<file path="src/rtl/edabk_uart_pkg.sv">
// edabk_uart_pkg: shared UART line levels, default sizing, parity mode type and calc_parity helper
package edabk_uart_pkg;
  localparam int DEF_DATA_WIDTH = 8;
  localparam int DEF_CLK_DIV = 16;
  localparam logic START_BIT = 1'b0;
  localparam logic STOP_BIT  = 1'b1;
  localparam logic IDLE_LINE = 1'b1;
  typedef enum logic {PARITY_EVEN, PARITY_ODD} parity_mode_e;
  function automatic logic calc_parity(input logic [63:0] data, input parity_mode_e mode);
    return (^data) ^ (mode == PARITY_ODD);
  endfunction
endpackage

</file>
<file path="src/rtl/edabk_baud_tick_counter.sv">
// edabk_baud_tick_counter: bit-period counter 0..CLK_DIV-1 while run, zeroed by restart/reset; tick_last flags the final cycle (ports bclk, reset, run, restart -> tick_last)
module edabk_baud_tick_counter #(
  parameter int CLK_DIV = 16
) (
  input  logic bclk,
  input  logic reset,
  input  logic run,
  input  logic restart,
  output logic tick_last
);
  localparam int TICK_WIDTH = $clog2(CLK_DIV);
  logic [TICK_WIDTH-1:0] tick_q, tick_d;
  assign tick_last = tick_q == TICK_WIDTH'(CLK_DIV - 1);
  always_comb tick_d = restart ? '0 : !run ? tick_q : tick_last ? '0 : tick_q + 1'b1;
  always_ff @(posedge bclk) tick_q <= reset ? '0 : tick_d;
endmodule

</file>
<file path="src/rtl/edabk_transmitter_datapath.sv">
// edabk_transmitter_datapath: UART frame serialiser (bclk, reset, data_in, parity_en, parity_odd, load, shift, clear -> tx, done, busy); EDABK_UART_TWO_STOP_BITS_EN adds a second stop bit
module edabk_transmitter_datapath
  import edabk_uart_pkg::*;
#(
  parameter int DATA_WIDTH = DEF_DATA_WIDTH,
  parameter int CLK_DIV    = DEF_CLK_DIV
) (
  input  logic                  bclk,
  input  logic                  reset,
  input  logic [DATA_WIDTH-1:0] data_in,
  input  logic                  parity_en,
  input  logic                  parity_odd,
  input  logic                  load,
  input  logic                  shift,
  input  logic                  clear,
  output logic                  tx,
  output logic                  done,
  output logic                  busy
);
`ifdef EDABK_UART_TWO_STOP_BITS_EN
  localparam int STOP_EXTRA = 1;
`else
  localparam int STOP_EXTRA = 0;
`endif
  localparam int FRAME_WIDTH = DATA_WIDTH + 3 + STOP_EXTRA;
  localparam int BL_WIDTH = $clog2(FRAME_WIDTH + 1);
  logic [FRAME_WIDTH-1:0] frame_q, frame_d, load_frame;
  logic [BL_WIDTH-1:0] bits_left_q, bits_left_d, load_bits;
  logic busy_q, busy_d, tx_q, tx_d, par, tick_last, do_shift;
  edabk_baud_tick_counter #(.CLK_DIV(CLK_DIV)) u_tick (
    .bclk     (bclk),
    .reset    (reset),
    .run      (busy_q),
    .restart  (load | clear),
    .tick_last(tick_last)
  );
  always_comb begin
    par = parity_en ? calc_parity(64'(data_in), parity_mode_e'(parity_odd)) : IDLE_LINE;
`ifdef EDABK_UART_TWO_STOP_BITS_EN
    load_frame = {STOP_BIT, STOP_BIT, par, data_in, START_BIT};
`else
    load_frame = {STOP_BIT, par, data_in, START_BIT};
`endif
    load_bits = BL_WIDTH'(DATA_WIDTH + 2 + STOP_EXTRA) + BL_WIDTH'(parity_en);
    do_shift = shift && busy_q;
    frame_d = load ? load_frame : clear ? '1 : do_shift ? {IDLE_LINE, frame_q[FRAME_WIDTH-1:1]} : frame_q;
    bits_left_d = load ? load_bits : clear ? '0 : do_shift ? bits_left_q - 1'b1 : bits_left_q;
    busy_d = load ? 1'b1 : clear ? 1'b0 : do_shift ? bits_left_q != BL_WIDTH'(1) : busy_q;
    tx_d = busy_d ? frame_d[0] : IDLE_LINE;
  end
  always_ff @(posedge bclk) begin
    if (reset) begin
      frame_q     <= '1;
      bits_left_q <= '0;
      busy_q      <= 1'b0;
      tx_q        <= IDLE_LINE;
    end else begin
      frame_q     <= frame_d;
      bits_left_q <= bits_left_d;
      busy_q      <= busy_d;
      tx_q        <= tx_d;
    end
  end
  assign tx   = tx_q;
  assign busy = busy_q;
  assign done = busy_q && tick_last;
endmodule

</file>
<file path="config.mk">
export PLATFORM = asap7
export DESIGN_NAME = edabk_transmitter_datapath
export DESIGN_NICKNAME = d
export VERILOG_FILES = /design/src/rtl/edabk_uart_pkg.sv /design/src/rtl/edabk_baud_tick_counter.sv /design/src/rtl/edabk_transmitter_datapath.sv
export SDC_FILE = /design/constraint.sdc
export NUM_CORES = 1
export LEC_CHECK = 0
export BUFFER_PORTS_ARGS = -buffer_cell BUFx4_ASAP7_75t_R
export CAP_MARGIN = 20
export CORE_UTILIZATION = 25
export CORNER = TC
export CTS_BUF_LIST = BUFx4_ASAP7_75t_R
export DETAILED_ROUTE_END_ITERATION = 10
export PLACE_DENSITY = 0.44
export SYNTH_ARGS = -nofsm -noshare
export SYNTH_HDL_FRONTEND = slang
export SYNTH_SLANG_ARGS = --single-unit
</file>
<file path="constraint.sdc">
# times in ps, capacitances in fF
create_clock -name bclk -period 295 [get_ports bclk]
set_input_delay 44.25 -clock bclk [delete_from_list [all_inputs] [get_ports bclk]]
set_output_delay 44.25 -clock bclk [all_outputs]
set_load 0.5 [all_outputs]
</file>
<file path="asap7_excerpts/config.mk">
# From asap7/config.mk (excerpt)
# The design's config.mk overrides what is set with ?=.
export DONT_USE_CELLS          = *x1p*_ASAP7* *xp*_ASAP7*
export DONT_USE_CELLS          += SDF* ICG*
export IO_PLACER_H             ?= M4
export IO_PLACER_V             ?= M5
export MIN_ROUTING_LAYER       ?= M2
export MIN_CLK_ROUTING_LAYER   ?= M4
export MAX_ROUTING_LAYER       ?= M7
</file>
<file path="asap7_excerpts/tech.lef">
# From asap7/lef/asap7_tech_1x_201209.lef (excerpt)
LAYER M2
  TYPE ROUTING ;
  DIRECTION HORIZONTAL ;
  WIDTH 0.018 ;
  PITCH 0.045 0.036 ;
END M2
LAYER M3
  TYPE ROUTING ;
  DIRECTION VERTICAL ;
  PITCH 0.036 ;
  WIDTH 0.018 ;
END M3
LAYER M4
  TYPE ROUTING ;
  DIRECTION HORIZONTAL ;
  PITCH 0.048 ;
  WIDTH 0.024 ;
END M4
LAYER M5
  TYPE ROUTING ;
  DIRECTION VERTICAL ;
  PITCH 0.048 ;
  WIDTH 0.024 ;
END M5
LAYER M6
  TYPE ROUTING ;
  DIRECTION HORIZONTAL ;
  PITCH 0.064 ;
  WIDTH 0.032 ;
END M6
LAYER M7
  TYPE ROUTING ;
  DIRECTION VERTICAL ;
  PITCH 0.064 ;
  WIDTH 0.032 ;
  TYPE ROUTING ;
  DIRECTION VERTICAL ;
END M7
# From asap7/lef/asap7sc7p5t_28_R_1x_220121a.lef (excerpt)
SITE asap7sc7p5t
  CLASS CORE ;
  SIZE 0.054 BY 0.270 ;
END asap7sc7p5t
</file>
<file path="asap7_excerpts/setRC.tcl">
# From asap7/setRC.tcl (excerpt)
# Resistance in kohm and capacitance in fF, per um of wire. Final timing uses extracted values instead.
set_layer_rc -layer M2 -resistance 4.62311E-02 -capacitance 1.84542E-01
set_layer_rc -layer M3 -resistance 3.63251E-02 -capacitance 1.53955E-01
set_layer_rc -layer M4 -resistance 2.03083E-02 -capacitance 1.89434E-01
set_layer_rc -layer M5 -resistance 1.93005E-02 -capacitance 1.71593E-01
set_layer_rc -layer M6 -resistance 1.18619E-02 -capacitance 1.76146E-01
set_layer_rc -layer M7 -resistance 1.25311E-02 -capacitance 1.47030E-01
set_wire_rc -signal -resistance 3.23151E-02 -capacitance 1.73323E-01
set_wire_rc -clock -resistance 5.13971E-02 -capacitance 1.44549E-01
</file>
<file path="asap7_excerpts/cells.lib">
/* Excerpt of the cell library that the flow read, with its values unchanged. Cells: for some kinds
   of gate, the type with the most total area after synthesis (run 1). Some cells of the worst setup
   path after synthesis (run 1) are included. Some of that path's arcs have their delay table, with
   only the index points near the path's slews and loads. Where several tables fit an arc's edges,
   the slowest sets its delay; tables that set no delay on this path are left out. Units and nominal
   conditions, the same in each file, are given once. Other cells, attributes and tables are
   omitted. */
/* asap7/lib/NLDM/asap7sc7p5t_INVBUF_RVT_TT_nldm_220122.lib.gz */
library (asap7sc7p5t_INVBUF_RVT_TT_nldm_211120) {
  delay_model : table_lookup;
  capacitive_load_unit (1,ff);
  leakage_power_unit : "1pW";
  time_unit : "1ps";
  voltage_unit : "1V";
  input_threshold_pct_fall : 50;
  input_threshold_pct_rise : 50;
  nom_temperature : 25;
  nom_voltage : 0.7;
  output_threshold_pct_fall : 50;
  output_threshold_pct_rise : 50;
  slew_lower_threshold_pct_fall : 10;
  slew_lower_threshold_pct_rise : 10;
  slew_upper_threshold_pct_fall : 90;
  slew_upper_threshold_pct_rise : 90;
  operating_conditions (PVT_0P7V_25C) {
    process : 1;
    temperature : 25;
    voltage : 0.7;
  }
  lu_table_template (delay_template_7x7_x1) {
    variable_1 : input_net_transition;
    variable_2 : total_output_net_capacitance;
  }
  cell (BUFx3_ASAP7_75t_R) {
    area : 0.08748;
    pin (Y) {
      direction : output;
      function : "A";
      timing () {
        related_pin : "A";
        timing_sense : positive_unate;
        timing_type : combinational;
        cell_fall (delay_template_7x7_x1) {
          index_1 ("5, 10, 20");
          index_2 ("5.76, 11.52");
          values ( \
            "22.6254, 29.2754", \
            "24.3236, 30.9962", \
            "27.9728, 34.4761" \
          );
        }
      }
    }
    pin (A) {
      direction : input;
      capacitance : 0.62959;
    }
  }
}
/* asap7/lib/NLDM/asap7sc7p5t_OA_RVT_TT_nldm_211120.lib.gz */
library (asap7sc7p5t_OA_RVT_TT_nldm_211120) {
  cell (OA211x2_ASAP7_75t_R) {
    area : 0.11664;
    leakage_power () {
      value : 158.446;
    }
    pin (Y) {
      direction : output;
      function : "(A1 * B * C) + (A2 * B * C)";
    }
    pin (A1) {
      direction : input;
      capacitance : 0.488092;
    }
    pin (A2) {
      direction : input;
      capacitance : 0.516908;
    }
    pin (B) {
      direction : input;
      capacitance : 0.393812;
    }
    pin (C) {
      direction : input;
      capacitance : 0.404454;
    }
  }
}
/* asap7/lib/NLDM/asap7sc7p5t_SEQ_RVT_TT_nldm_220123.lib */
library (asap7sc7p5t_SEQ_RVT_TT_nldm_220123) {
  lu_table_template (delay_template_7x7) {
    variable_1 : input_net_transition;
    variable_2 : total_output_net_capacitance;
  }
  cell (DFFHQNx1_ASAP7_75t_R) {
    area : 0.2916;
    leakage_power () {
      value : 229.737;
    }
    pin (QN) {
      direction : output;
      function : "IQN";
      timing () {
        related_pin : "CLK";
        timing_sense : non_unate;
        timing_type : rising_edge;
        cell_fall (delay_template_7x7) {
          index_1 ("5, 10, 20");
          index_2 ("0.72, 1.44, 2.88");
          values ( \
            "45.3965, 50.6291, 58.9449", \
            "47.1353, 52.3665, 60.6831", \
            "50.4067, 55.6394, 63.9543" \
          );
        }
      }
    }
    pin (CLK) {
      direction : input;
      capacitance : 0.474736;
    }
    pin (D) {
      direction : input;
      capacitance : 0.558822;
    }
    ff (IQN,IQNN) {
      clocked_on : "CLK";
      next_state : "!D";
    }
  }
}
/* asap7/lib/NLDM/asap7sc7p5t_SIMPLE_RVT_TT_nldm_211120.lib.gz */
library (asap7sc7p5t_SIMPLE_RVT_TT_nldm_211120) {
  lu_table_template (delay_template_7x7_x1) {
    variable_1 : input_net_transition;
    variable_2 : total_output_net_capacitance;
  }
  cell (AND2x2_ASAP7_75t_R) {
    area : 0.08748;
    pin (Y) {
      direction : output;
      function : "(A * B)";
      timing () {
        related_pin : "B";
        timing_sense : positive_unate;
        timing_type : combinational;
        cell_rise (delay_template_7x7_x1) {
          index_1 ("5, 10");
          index_2 ("1.44, 2.88");
          values ( \
            "19.3874, 22.9997", \
            "21.042, 24.6474" \
          );
        }
      }
    }
    pin (A) {
      direction : input;
      capacitance : 0.483326;
    }
    pin (B) {
      direction : input;
      capacitance : 0.526322;
    }
  }
  cell (NOR2x1_ASAP7_75t_R) {
    area : 0.08748;
    leakage_power () {
      value : 82.0628;
    }
    pin (Y) {
      direction : output;
      function : "(!A * !B)";
    }
    pin (A) {
      direction : input;
      capacitance : 1.00136;
    }
    pin (B) {
      direction : input;
      capacitance : 1.01718;
    }
  }
  cell (OR3x1_ASAP7_75t_R) {
    area : 0.08748;
    leakage_power () {
      value : 98.7865;
    }
    pin (Y) {
      direction : output;
      function : "(A) + (B) + (C)";
      timing () {
        related_pin : "A";
        timing_sense : positive_unate;
        timing_type : combinational;
        cell_fall (delay_template_7x7_x1) {
          index_1 ("10, 20");
          index_2 ("0.72, 1.44, 2.88");
          values ( \
            "26.7856, 30.3813, 36.3023", \
            "29.6559, 33.2429, 39.1567" \
          );
        }
      }
    }
    pin (A) {
      direction : input;
      capacitance : 0.591509;
    }
    pin (B) {
      direction : input;
      capacitance : 0.553062;
    }
    pin (C) {
      direction : input;
      capacitance : 0.553348;
    }
  }
  cell (XNOR2x2_ASAP7_75t_R) {
    area : 0.16038;
    leakage_power () {
      value : 236.537;
    }
    pin (Y) {
      direction : output;
      function : "(A * B) + (!A * !B)";
    }
    pin (A) {
      direction : input;
      capacitance : 0.972655;
    }
    pin (B) {
      direction : input;
      capacitance : 0.940348;
    }
  }
  cell (XOR2x2_ASAP7_75t_R) {
    area : 0.16038;
    pin (Y) {
      direction : output;
      function : "(A * !B) + (!A * B)";
      timing () {
        related_pin : "B";
        timing_sense : negative_unate;
        timing_type : combinational;
        when : "A";
        cell_rise (delay_template_7x7_x1) {
          index_1 ("10, 20");
          index_2 ("1.44, 2.88");
          values ( \
            "34.2749, 38.0655", \
            "37.7394, 41.5295" \
          );
        }
      }
    }
    pin (A) {
      direction : input;
      capacitance : 0.920837;
    }
    pin (B) {
      direction : input;
      capacitance : 0.972031;
    }
  }
}
</file>
## Word level (Yosys, flattened, before mapping)

Index checks and enable logic that the tools add are counted.

| cells by class | value |
|---|---|
| add/sub/neg operators | 3 |
| equal/unequal tests | 2 |
| muxes and demuxes | 11 |
| bitwise operators | 3 |
| reduce and logical (&&, ||, !) cells | 6 |

Operator list:

| cell | count |
|---|---|
| parity 64 bit | 1 |
| 2-to-1 mux 10 bit | 3 |
| 2-to-1 mux 4 bit | 4 |
| adder 4 x 1 -> 4 bit, first input constant | 1 |
| adder 4 x 1 -> 4 bit, second input constant | 1 |
| equality test 4 bit, second input constant | 1 |
| 2-to-1 mux 1 bit | 4 |
| != test 4 x 1 -> 1 bit, second input constant | 1 |
| OR reduction 2 bit | 2 |
| subtractor 4 x 1 -> 4 bit, second input constant | 1 |
| nonzero test 3 bit | 1 |
| logical AND 1 bit | 2 |
| NOT 1 bit | 1 |
| bitwise OR 1 bit | 1 |
| bitwise XOR 1 bit | 1 |

| storage, ports and cells | value |
|---|---|
| flip-flop bits (word level) | 20 |
| bits of input ports | 15 |
| output and inout port bits | 3 |
| logic and storage cells | 31 |

## Logic depth before layout (Yosys ltp)

Gate-level depths: netlist (run 1).

| depth | value |
|---|---|
| word-level depth | 6 |
| depth in mapped cells | 6 |
| gate-level depth less buffers | 5 |

## By module

Synthesis (run 1) repeated with hierarchy kept, for this count alone.

| unflattened totals | value |
|---|---|
| cells, all modules | 124 |
| area total of the unflattened synthesis | 15.951 um2 |

Modules (own cells, without submodules):

| module | times used | cells each | area each (um2) | sequential area each (um2) |
|---|---|---|---|---|
| edabk_transmitter_datapath | 1 | 105 | 13.282 | 4.666 |
| edabk_baud_tick_counter | 1 | 19 | 2.668 | 1.166 |

## Least setup slack after synthesis (run 1)

Ideal clock, no wire load.

| timing | value |
|---|---|
| path type | register to register |
| start point | register busy_q, in the netlist busy |
| end point | register u_tick.tick_q[3] |
| library setup time | 16.8 ps |
| data arrival time | 189.5 ps |
| required time | 278.2 ps |
| path slack | 88.7 ps |
| cell stages (with the launch flop) | 6 |
| buffers on the path | 1 |
| period minus slack after synthesis | 206.3 ps |
| cell sequence | DFFHQNx1 BUFx3 OR3x1 OR2x2 XOR2x2 AND2x2 |

RTL lines:

| item | line | RTL |
|---|---|---|
| start, declared | edabk_transmitter_datapath.sv:29 | `logic busy_q, busy_d, tx_q, tx_d, par, tick_last, do_shift;` |
| start signal, assigned | edabk_transmitter_datapath.sv:60 | `busy_q <= busy_d;` |
| end signal, assigned | edabk_baud_tick_counter.sv:15 | `always_ff @(posedge bclk) tick_q <= reset ? '0 : tick_d;` |
| end, declared | edabk_baud_tick_counter.sv:12 | `logic [TICK_WIDTH-1:0] tick_q, tick_d;` |

## Worst setup path in the final report (run 1)

| timing | value |
|---|---|
| start point | register busy_q, in the netlist busy |
| end point | output done |

| between the ends | value |
|---|---|
| word-level cells in the longest chain between the ends | 1 |

Ends and longest elaborated chain:

| item | line | RTL |
|---|---|---|
| logical AND 1 bit | edabk_transmitter_datapath.sv:66 | `assign done = busy_q && tick_last;` |
| end, declared | edabk_transmitter_datapath.sv:17 | `output logic done,` |

No other way between the ends.

## The excerpt's cells in the synthesized netlist (run 1)

Cells by type:

| cell type | count | total area (um2) |
|---|---|---|
| DFFHQNx1 | 20 | 5.832 |
| OR3x1 | 18 | 1.575 |
| OA211x2 | 9 | 1.050 |
| NOR2x1 | 11 | 0.962 |
| XNOR2x2 | 5 | 0.802 |
| XOR2x2 | 4 | 0.642 |
| AND2x2 | 5 | 0.437 |
| BUFx3 | 4 | 0.350 |
| types not in the excerpt (16) | 48 | 4.155 |
| all cells | 124 | 15.805 |

## Worst setup path after synthesis (run 1), arc by arc

Ideal clock, no wire load.

| launch | value |
|---|---|
| path type | register to register |
| launch clock arrival | 0.0 ps |

Arcs:

| cell type | pins | edge in and out | input slew (ps) | output load (fF) | arc delay (ps) | arrival at the output (ps) |
|---|---|---|---|---|---|---|
| DFFHQNx1 | CLK->QN | rise->fall | 0.0 | 0.63 | 43.0 | 43.0 |
| BUFx3 | A->Y | fall->fall | 18.0 | 6.62 | 28.2 | 71.2 |
| OR3x1 | A->Y | fall->fall | 19.4 | 2.10 | 35.8 | 107.0 |
| OR2x2 | B->Y | fall->fall | 21.4 | 2.57 | 30.4 | 137.4 |
| XOR2x2 | B->Y | fall->rise | 15.1 | 0.53 | 33.6 | 171.0 |
| AND2x2 | B->Y | rise->rise | 8.9 | 0.56 | 18.5 | 189.5 |

| end of the path | value |
|---|---|
| data arrival time | 189.5 ps |
| required time | 278.2 ps |
| path slack | 88.7 ps |

==> flow_summary_export.csv, run 1 <==
group,metric,value,unit
logic_synthesis,synthesis.yosys.warnings,1,
sta,total_of_endpoints_with_negative_setup_slack_in_the_final_report,0,
sta,rsz0062_at_grt,"false",
critical_path,cp_cell_sequence,"BUFx6f > OR3x1 > OR2x2 > NOR2x1 > BUFx4",
critical_path,crit_type,"flip-flop to primary output",
logic_synthesis,ys_types,24,
logic_synthesis,synth_compound_area_share,15.6,%
clock_tree,numCtsBuffers,3,
floorplan,placementRows,29,
critical_path,path_delay_family,"simple AND/OR/NAND/NOR gates",
pwr,total_leakage_power,0.0155,uW
critical_path,cp.required,251,ps
logic_synthesis,synth_largest_area_cell,"DFFHQNx1",
critical_path,slowest_delay,59,ps
worst_hold_path,min-delay-path-class,"primary input to flip-flop",
critical_path,worst_path_max_delay_cell,"DFFHQNx1",
routing,vias,1074,
final_layout,drive_gt1_share,39.2,%
sta,timing.final.crit_period,284,ps
outcome,run_status,"complete, no violations",
clock_tree,clock_sink_count,20,
critical_path,worst-path-max-fanout,6,
sta,finClkSkew,2.54,ps
critical_path,number_of_buffers_and_inverters_on_the_critical_path,2,
floorplan,fp.dieArea,99.0,um^2
final_layout,area_growth_synth_to_finish,23.4,%
placement,io_buffer_count,17,
sta,setup_tns,0,ps
clock_tree,clock_latency,52,ps
final_layout,num_antenna_cells,0,
logic_synthesis,synth.top_cell.area_share,36.9,%
final_layout,fillerInstances,300,
run,max_cap_viol_count,0,
clock_tree,h-tree-depth,1,
logic_synthesis,synth_xor_area_share,11.3,%
placement,detailedPlacementHpwl,218,um
sta,max_slew_margin,58.0,%
critical_path,setup.worst_path.start_class,"flip-flop",
logic_synthesis,synth_area,15.8,um^2
sta,finalHoldViolCount,0,
critical_path,endpoint_arrival_time_on_the_critical_path,240,ps
sta,min_period_over_period,96.4,%
clock_tree,cts.clk_slew.worst_paths,24,ps
critical_path,critical_path.endpoint_type,"primary output",
global_route,grt_pass1_vias,1111,
placement,post_dp_cell_area,19.0,um^2
floorplan,core_region_area,61.7,um^2
logic_synthesis,ys_seq_elements,20,
logic_synthesis,syn_inst,124,
clock_tree,clock-root-buffer,"BUFx4",
floorplan,initial_utilization,25.6,%
floorplan,die_width,9.95,um
logic_synthesis,postSynthNetCount,139,
clock_tree,hold_buffer_count_at_cts,0,
final_layout,finish.net_count,159,
final_layout,post-route-cell-area,19.5,um^2
pwr,power.density,9090,nW/um^2
global_route,global_route.overflow_total,0,
logic_synthesis,synth_comb_area_leader,"simple AND/OR/NAND/NOR gates",
routing,wl_per_cell,1.44,um
logic_synthesis,synth_seq_area_share,36.9,%
routing,via_density_per_instance,5.34,
floorplan,dieHeight,9.95,um
pwr,max-vdd-ir-drop,2260,uV
logic_synthesis,post_synthesis_simple_gate_area_fraction,28.4,%
logic_synthesis,post_synth.cell_area_avg,0.127,um^2
sta,timing.fmax,3520,MHz
routing,route.detailed.drc,0,
clock_tree,cts_tree,"built",
routing,detail_route.first_pass.iterations,2,
logic_synthesis,synth_fa_ha_area_share,0,%
global_route,grt_max_degree,20,
routing,initialDrtViolationCount,10,
floorplan,io-pin-count,18,
sta,worst_pin_slew,135,ps
global_route,grt_first_pass_wirelength,496,um
final_layout,most-common-layout-cells,"DFFHQNx1, BUFx4, OR3x1, INVx1, NOR2x1",
clock_tree,cts.path.max_buffers,2,
logic_synthesis,synthTopCellsByArea,"DFFHQNx1, OR3x1, OA211x2",
global_route,gr_usage_total,3.97,%
routing,final_antenna_net_count,0,
sta,slew_viol_final,0,
routing,wl,289,um
placement,routabilityCongestion,0.506,
==> kinds of logic after synthesis <==
logic type             Yosys count
flip-flops                      20
AND/OR/NAND/NOR                 49
XOR/XNOR                        11
AO/OA/AOI/OAI                   22
buffers and inverters           22
==> final cells by class <==
cell class              instances  area [um^2]  share of cell area [%]
multi-input cells              82         8.75                    44.8
well taps                      58         1.69                    8.67
flip-flops and latches         20         5.83                    29.9
repair buffers                 21         2.14                    11.0
clock buffers                   3        0.306                    1.57
clock inverters                 1       0.0583                   0.299
inverters                      16        0.729                    3.74
==> metal layers <==
metal  GRT usage, %  part of all wire [%]  routed length (um)  vias to the layer above
M1                -                     -                   -                      450
M2             9.04                    43                 124                      561
M3             7.33                    46                 132                       56
M4             2.27                   9.0                  26                        7
M5            0.777                   2.1                   6                        0
M6                0                     0                   0                        0
M7                0                     0                   0                        -
==> worst paths after layout <==
check	start	to	slack [ps]	cells past startpoint
worst max-delay path	busy	done	11	5
worst min-delay path	reset	busy	20	2
worst max register to register	busy	bits_left_q[0]	39	5
worst min register to register	u_tick.tick_q[1]	u_tick.tick_q[1]	66	2
==> worst reg2reg max path: stages (launching register included) <==
cell and delay, ps:
DFFHQNx1 59, BUFx3 25, OAI21x1 61, INVx1 35
AO221x1 37, OA211x2 35
==> registers in the layout (all words and copies together) (netlist names) <==
| name | flops |
|---|---|
| frame_q | 10 |
| bits_left_q | 4 |
| u_tick.tick_q | 4 |
| busy | 1 |
| tx | 1 |
==> report_power, final <==
group          leakage [uW]  switching (uW)  internal (uW)
sequential          0.00444            3.64           85.1
clock              0.000409            26.0           19.4
combinational        0.0106            18.5           24.6
==> synth_stat cells, drive strengths merged <==
cell type	n
NAND2	2
AND5	2
AOI21	1
INV	16
NOR2	12
AND2	5
OR3	18
BUF	6
DFFHQN	20
OAI21	4
XOR2	4
OR4	1
OA21	5
XNOR2	7
OR2	1
OA211	9
AO221	1
AND3	7
NOR3	1
AO21	2
==> through the flow <==
step | cells | hold WS [ps] | utilization [%] | worst slack [ps] | power [uW]
3_5_place_dp | 196 | 65.9 | 30.8 | 35.7 | 135
5_1_grt | 201 | 19.0 | 31.6 | 2.12 | 183
6_report | 201 | 20.1 | 31.6 | 10.6 | 177
4_1_cts | 200 | 18.1 | 31.4 | 2.81 | 179
2_1_floorplan | 124 | 56.6 | - | 88.7 | 124
3_3_place_gp | 196 | 65.2 | 30.8 | 40.9 | 135
==> timing repair <==
item	4_1_cts	5_1_grt
gates resized for setup	0	1
endpoints found under the setup margin	0	1
setup buffers	0	1
No activity file was read; power rests on OpenSTA's default activity.
==> run 2: changes to the inputs <==
clock period = 280 ps   (was 295 ps; I/O delays follow)
==> run 2 against run 1 <==
  * Clock power grew 8.4%
  * Sequential cell count unchanged
  * Cell area increased by 0.52%
  * Critical path type unchanged
  * Sequential power up 5.4%
  * Largest power group unchanged
  * Global-route usage is 0.18 points lower
  * Via count is 2.1% higher
==> flow_summary_export.csv, run 2 (synthesis results as in run 1) <==
group,metric,value,unit
clock_tree,cts.clk_slew.worst_paths,24,ps
routing,drt_m2_wl,118,um
clock_tree,hold_buffer_count_at_cts,0,
critical_path,cp_cell_sequence,"OR3x1 > OR2x2 > NOR2x1 > BUFx4",
sta,worst_pin_slew,66.3,ps
critical_path,worst-path-max-fanout,3,
critical_path,cp.required,238,ps
critical_path,endpoint_arrival_time_on_the_critical_path,225,ps
critical_path,critical_path.endpoint_type,"primary output",
clock_tree,numCtsBuffers,3,
clock_tree,cts_tree,"built",
sta,slew_viol_final,0,
run,max_cap_viol_count,0,
floorplan,die_width,9.95,um
routing,wl,284,um
critical_path,worst_path_max_delay_cell,"DFFHQNx1",
global_route,global_route.overflow_total,0,
final_layout,area_growth_synth_to_finish,24.1,%
final_layout,drive_gt1_share,39.6,%
floorplan,fp.dieArea,99.0,um^2
routing,initialDrtViolationCount,12,
clock_tree,postCtsSetupBuffers,0,
pwr,power.total,188,uW
sta,finalHoldViolCount,0,
sta,min_period_over_period,95.4,%
routing,route.m3.wl,131,um
final_layout,largest_register_ffs,10,
clock_tree,post_cts_resize_count,0,
worst_hold_path,worstHoldPathCells,2,
floorplan,initial_utilization,25.6,%
routing,via_density_per_instance,5.43,
global_route,grt_max_degree,16,
critical_path,r2r_cells,6,
final_layout,num_antenna_cells,0,
clock_tree,clock-root-buffer,"BUFx4",
critical_path,rr_endpoint,"frame_q[4]",
placement,io_buffer_count,17,
final_layout,largest_registers,"frame_q: 10 flops, bits_left_q: 4 flops, u_tick.tick_q: 4 flops",
critical_path,r2r_start,"busy",
worst_hold_path,hold_path.startpoint,"reset",
worst_hold_path,min-delay-path-class,"primary input to flip-flop",
final_layout,final-seq-area,5.83,um^2
clock_tree,h-tree-depth,1,
sta,worst_hold_check_slack,15.8,ps
routing,wl_per_cell,1.41,um
clock_tree,cts.path.max_buffers,2,
routing,route.detailed.drc,0,
floorplan,placementRows,29,
global_route,grt_pass1_vias,1122,
critical_path,crit_type,"flip-flop to primary output",
outcome,run_status,"complete, no violations",
final_layout,finish.net_count,160,
sta,finClkSkew,2.24,ps
routing,final_antenna_net_count,0,
final_layout,fillerInstances,289,
clock_tree,clock_sink_count,20,
floorplan,dieHeight,9.95,um
worst_hold_path,hold_end,"busy",
floorplan,core_region_area,61.7,um^2
pwr,total_leakage_power,0.0156,uW
global_route,grt_first_pass_wirelength,477,um
sta,timing.final.crit_period,267,ps
critical_path,setup.worst_path.start_class,"flip-flop",
placement,detailedPlacementHpwl,220,um
critical_path,worst-r2r-setup-slack,56,ps
pwr,power.density,9600,nW/um^2
clock_tree,clock_latency,52,ps
global_route,gr_usage_total,3.80,%
sta,setup_tns,0,ps
pwr,max-vdd-ir-drop,2090,uV
final_layout,most-common-layout-cells,"DFFHQNx1, BUFx4, OR3x1, INVx1, NOR2x1",
sta,max_slew_margin,79.3,%
sta,timing.fmax,3740,MHz
routing,detail_route.first_pass.iterations,2,
critical_path,slowest_delay,65,ps
final_layout,largest_register_by_flop_count,"frame_q",
floorplan,io-pin-count,18,
routing,vias,1097,
sta,total_of_endpoints_with_negative_setup_slack_in_the_final_report,0,
sta,rsz0062_at_grt,"false",
final_layout,area_taken_by_multi_input_logic_gates,8.75,um^2
placement,routabilityCongestion,0.488,
routing,m4_length,25,um
-- run 2: changes by cell type in the layout (fill, tap and decap cells not counted) --
cell and delta:
BUFx3 +1, INVx2 -1, INVx3 +1
-- run 2: critical path: cells and delay by family (launching register included) --
family,cells,cell delay [ps]
simple gates,3,84
flops,1,65
buf+inv,1,23
-- run 2: layout make-up --
class,count,area share (%)
clock buffer,3,1.56
clock inverter,1,0.372
inverter,16,3.72
multi-input combinational,82,44.6
sequential,20,29.7
tap,58,8.62
timing repair buffer,22,11.4
-- run 2: metal layers --
metal / GRT usage [%] / up-vias / share of wire [%]
M1: - / 453 / -
M2: 7.87 / 584 / 42
M3: 7.37 / 53 / 46
M4: 2.11 / 7 / 8.8
M5: 1.21 / 0 / 3.2
M6: 0 / 0 / 0
M7: 0 / - / 0
-- run 2: stage by stage --
stage | cell area (um^2) | util (%) | cells | setup slack [ps]
floorplan | 15.8 | - | 124 | 73.7
finish | 19.6 | 31.8 | 202 | 13.0
detailed placement | 19.1 | 31.0 | 197 | 47.6
CTS | 19.5 | 31.6 | 201 | 2.87
global placement | 19.1 | 31.0 | 197 | 51.9
global route | 19.6 | 31.8 | 202 | 6.11
-- run 2: how the worst max path moves through the flow --
stage | start | end | depth (start not counted)
floorplan | busy | u_tick.tick_q[3] | 5
global placement | clear | frame_q[6] | 6
detailed placement | clear | frame_q[7] | 6
CTS | busy | done | 4
global route | u_tick.tick_q[0] | done | 4
finish | u_tick.tick_q[0] | done | 4
-- run 2: power breakdown --
part	internal [uW]	total (uW)	leakage (uW)	switching, uW
registers	89.7	93.6	0.00444	3.89
clock network	21.0	49.2	0.000435	28.3
logic	26.1	45.5	0.0108	19.4
total	137	188	0.0156	51.6
==> run 3: changes to the inputs <==
CORE_ASPECT_RATIO = 1.75   (was not set)
==> run 3 against run 2 <==
  * Via count is 1.7% lower
  * Final cell count is 8.4% higher
  * Maximum frequency grew 1.2%
  * Count of clock-buffer cells in the layout stayed put
  * Critical path depth unchanged
  * Combinational power shrank 0.9%
  * Die area rose by 1.3%
  * Critical path type unchanged
  * Critical endpoint unchanged
  * Largest cell class unchanged
==> flow_summary_export.csv, run 3 (synthesis results as in run 1) <==
group,metric,value,unit
outcome,run_status,"complete, no violations",
final_layout,largest_register_by_flop_count,"frame_q",
clock_tree,cts.path.max_buffers,2,
pwr,power.total,186,uW
sta,slew_viol_final,0,
final_layout,area_taken_by_multi_input_logic_gates,8.75,um^2
final_layout,area_growth_synth_to_finish,26.5,%
run,max_cap_viol_count,0,
clock_tree,h-tree-depth,1,
sta,total_of_endpoints_with_negative_setup_slack_in_the_final_report,0,
global_route,global_route.overflow_total,0,
critical_path,critical_path.endpoint_type,"primary output",
global_route,gr_usage_total,3.93,%
routing,final_antenna_net_count,0,
floorplan,placementRows,38,
sta,setup_tns,0,ps
global_route,grt_first_pass_wirelength,492,um
floorplan,initial_utilization,25.9,%
sta,worst_pin_slew,64.8,ps
routing,wl_per_cell,1.38,um
routing,vias,1078,
floorplan,dieHeight,12.5,um
placement,detailedPlacementHpwl,240,um
routing,via_density_per_instance,4.92,
critical_path,setup.worst_path.start_class,"flip-flop",
final_layout,layout.core_utilization,32.8,%
final_layout,largest_registers,"frame_q: 10 flops, bits_left_q: 4 flops, u_tick.tick_q: 4 flops",
final_layout,post-route-cell-area,20.0,um^2
worst_hold_path,min-delay-path-class,"primary input to flip-flop",
critical_path,cp.required,238,ps
clock_tree,cts.clk_slew.worst_paths,23,ps
floorplan,io-pin-count,18,
clock_tree,clock_latency,52,ps
final_layout,largest_register_ffs,10,
placement,post_dp_cell_area,19.5,um^2
routing,route.detailed.drc,0,
sta,min_period_over_period,94.3,%
placement,io_buffer_count,17,
global_route,grt_pass1_vias,1094,
sta,timing.fmax,3790,MHz
pwr,total_leakage_power,0.0154,uW
sta,finalHoldViolCount,0,
final_layout,final_common_cell,"BUFx4",
global_route,grt_max_degree,17,
critical_path,crit_type,"flip-flop to primary output",
sta,worst_hold_check_slack,15.3,ps
sta,rsz0062_at_grt,"false",
routing,initialDrtViolationCount,59,
placement,routabilityCongestion,0.494,
pwr,power.density,9330,nW/um^2
pwr,max-vdd-ir-drop,1670,uV
routing,detail_route.first_pass.iterations,2,
critical_path,worst-path-max-fanout,3,
final_layout,drive_gt1_share,39.9,%
sta,max_slew_margin,79.7,%
clock_tree,clock_sink_count,20,
sta,timing.final.crit_period,264,ps
floorplan,fp.dieArea,100,um^2
final_layout,num_antenna_cells,0,
final_layout,finish.net_count,159,
clock_tree,cts_tree,"built",
floorplan,core_region_area,60.9,um^2
sta,finClkSkew,2.29,ps
routing,wl,303,um
critical_path,endpoint_arrival_time_on_the_critical_path,222,ps
final_layout,final-seq-area,5.85,um^2
clock_tree,numCtsBuffers,3,
clock_tree,clock-root-buffer,"BUFx4",
final_layout,most-common-layout-cells,"BUFx4, DFFHQNx1, OR3x1, INVx1, NOR2x1",
final_layout,fillerInstances,319,
floorplan,die_width,8.01,um
[run 3: layout make-up]
| class | instances | share of cell area (%) |
|---|---|---|
| clock buffers | 3 | 1.53 |
| clock inverters | 1 | 0.292 |
| inverters | 16 | 3.65 |
| multi-input cells | 82 | 43.8 |
| flip-flops and latches | 20 | 29.2 |
| well taps | 76 | 11.1 |
| repair buffers | 21 | 10.4 |
[run 3: worst paths after layout]
check              startpoint  cells past startpoint  slack, ps               end
max          u_tick.tick_q[0]                      4         16              done
min                     reset                      2         15              busy
max reg2reg              busy                      7         50    bits_left_q[2]
min reg2reg  u_tick.tick_q[2]                      2         65  u_tick.tick_q[2]
[run 3: power breakdown]
part / switching (uW) / leakage [uW] / total [uW] / internal [uW]
logic: 19.5 / 0.0105 / 45.1 / 25.6
clock network: 27.2 / 0.000409 / 47.6 / 20.4
registers: 3.94 / 0.00450 / 93.7 / 89.8
total: 50.7 / 0.0154 / 186 / 136
[run 3: layer usage]
layer  track usage (%)  vias up  wire, um
M6                   0        0         0
M1                   -      450         -
M5                1.47        0         9
M2                7.25      578       107
M4                1.58        7        21
M7                   0        -         0
M3                8.81       43       165
[run 3: metrics by stage]
stage / std cells / worst slack [ps]
after global routing: 219 / 8.48
after detailed placement: 214 / 44.6
final: 219 / 16.0
after global placement: 214 / 47.6
after floorplan: 124 / 73.7
after CTS: 219 / 13.3
[run 3: worst max-delay path, stage by stage (launching register included)]
cell      delay [ps]
DFFHQNx1          63
OR3x1             41
OR2x2             31
NOR2x1            11
BUFx4             23
[run 3: repair_timing]
| item | CTS | global route |
|---|---|---|
| hold buffers | 0 | 0 |
| resized for setup | 1 | 0 |
| endpoints found under the setup margin | 1 | 0 |
| setup buffers | 1 | 0 |
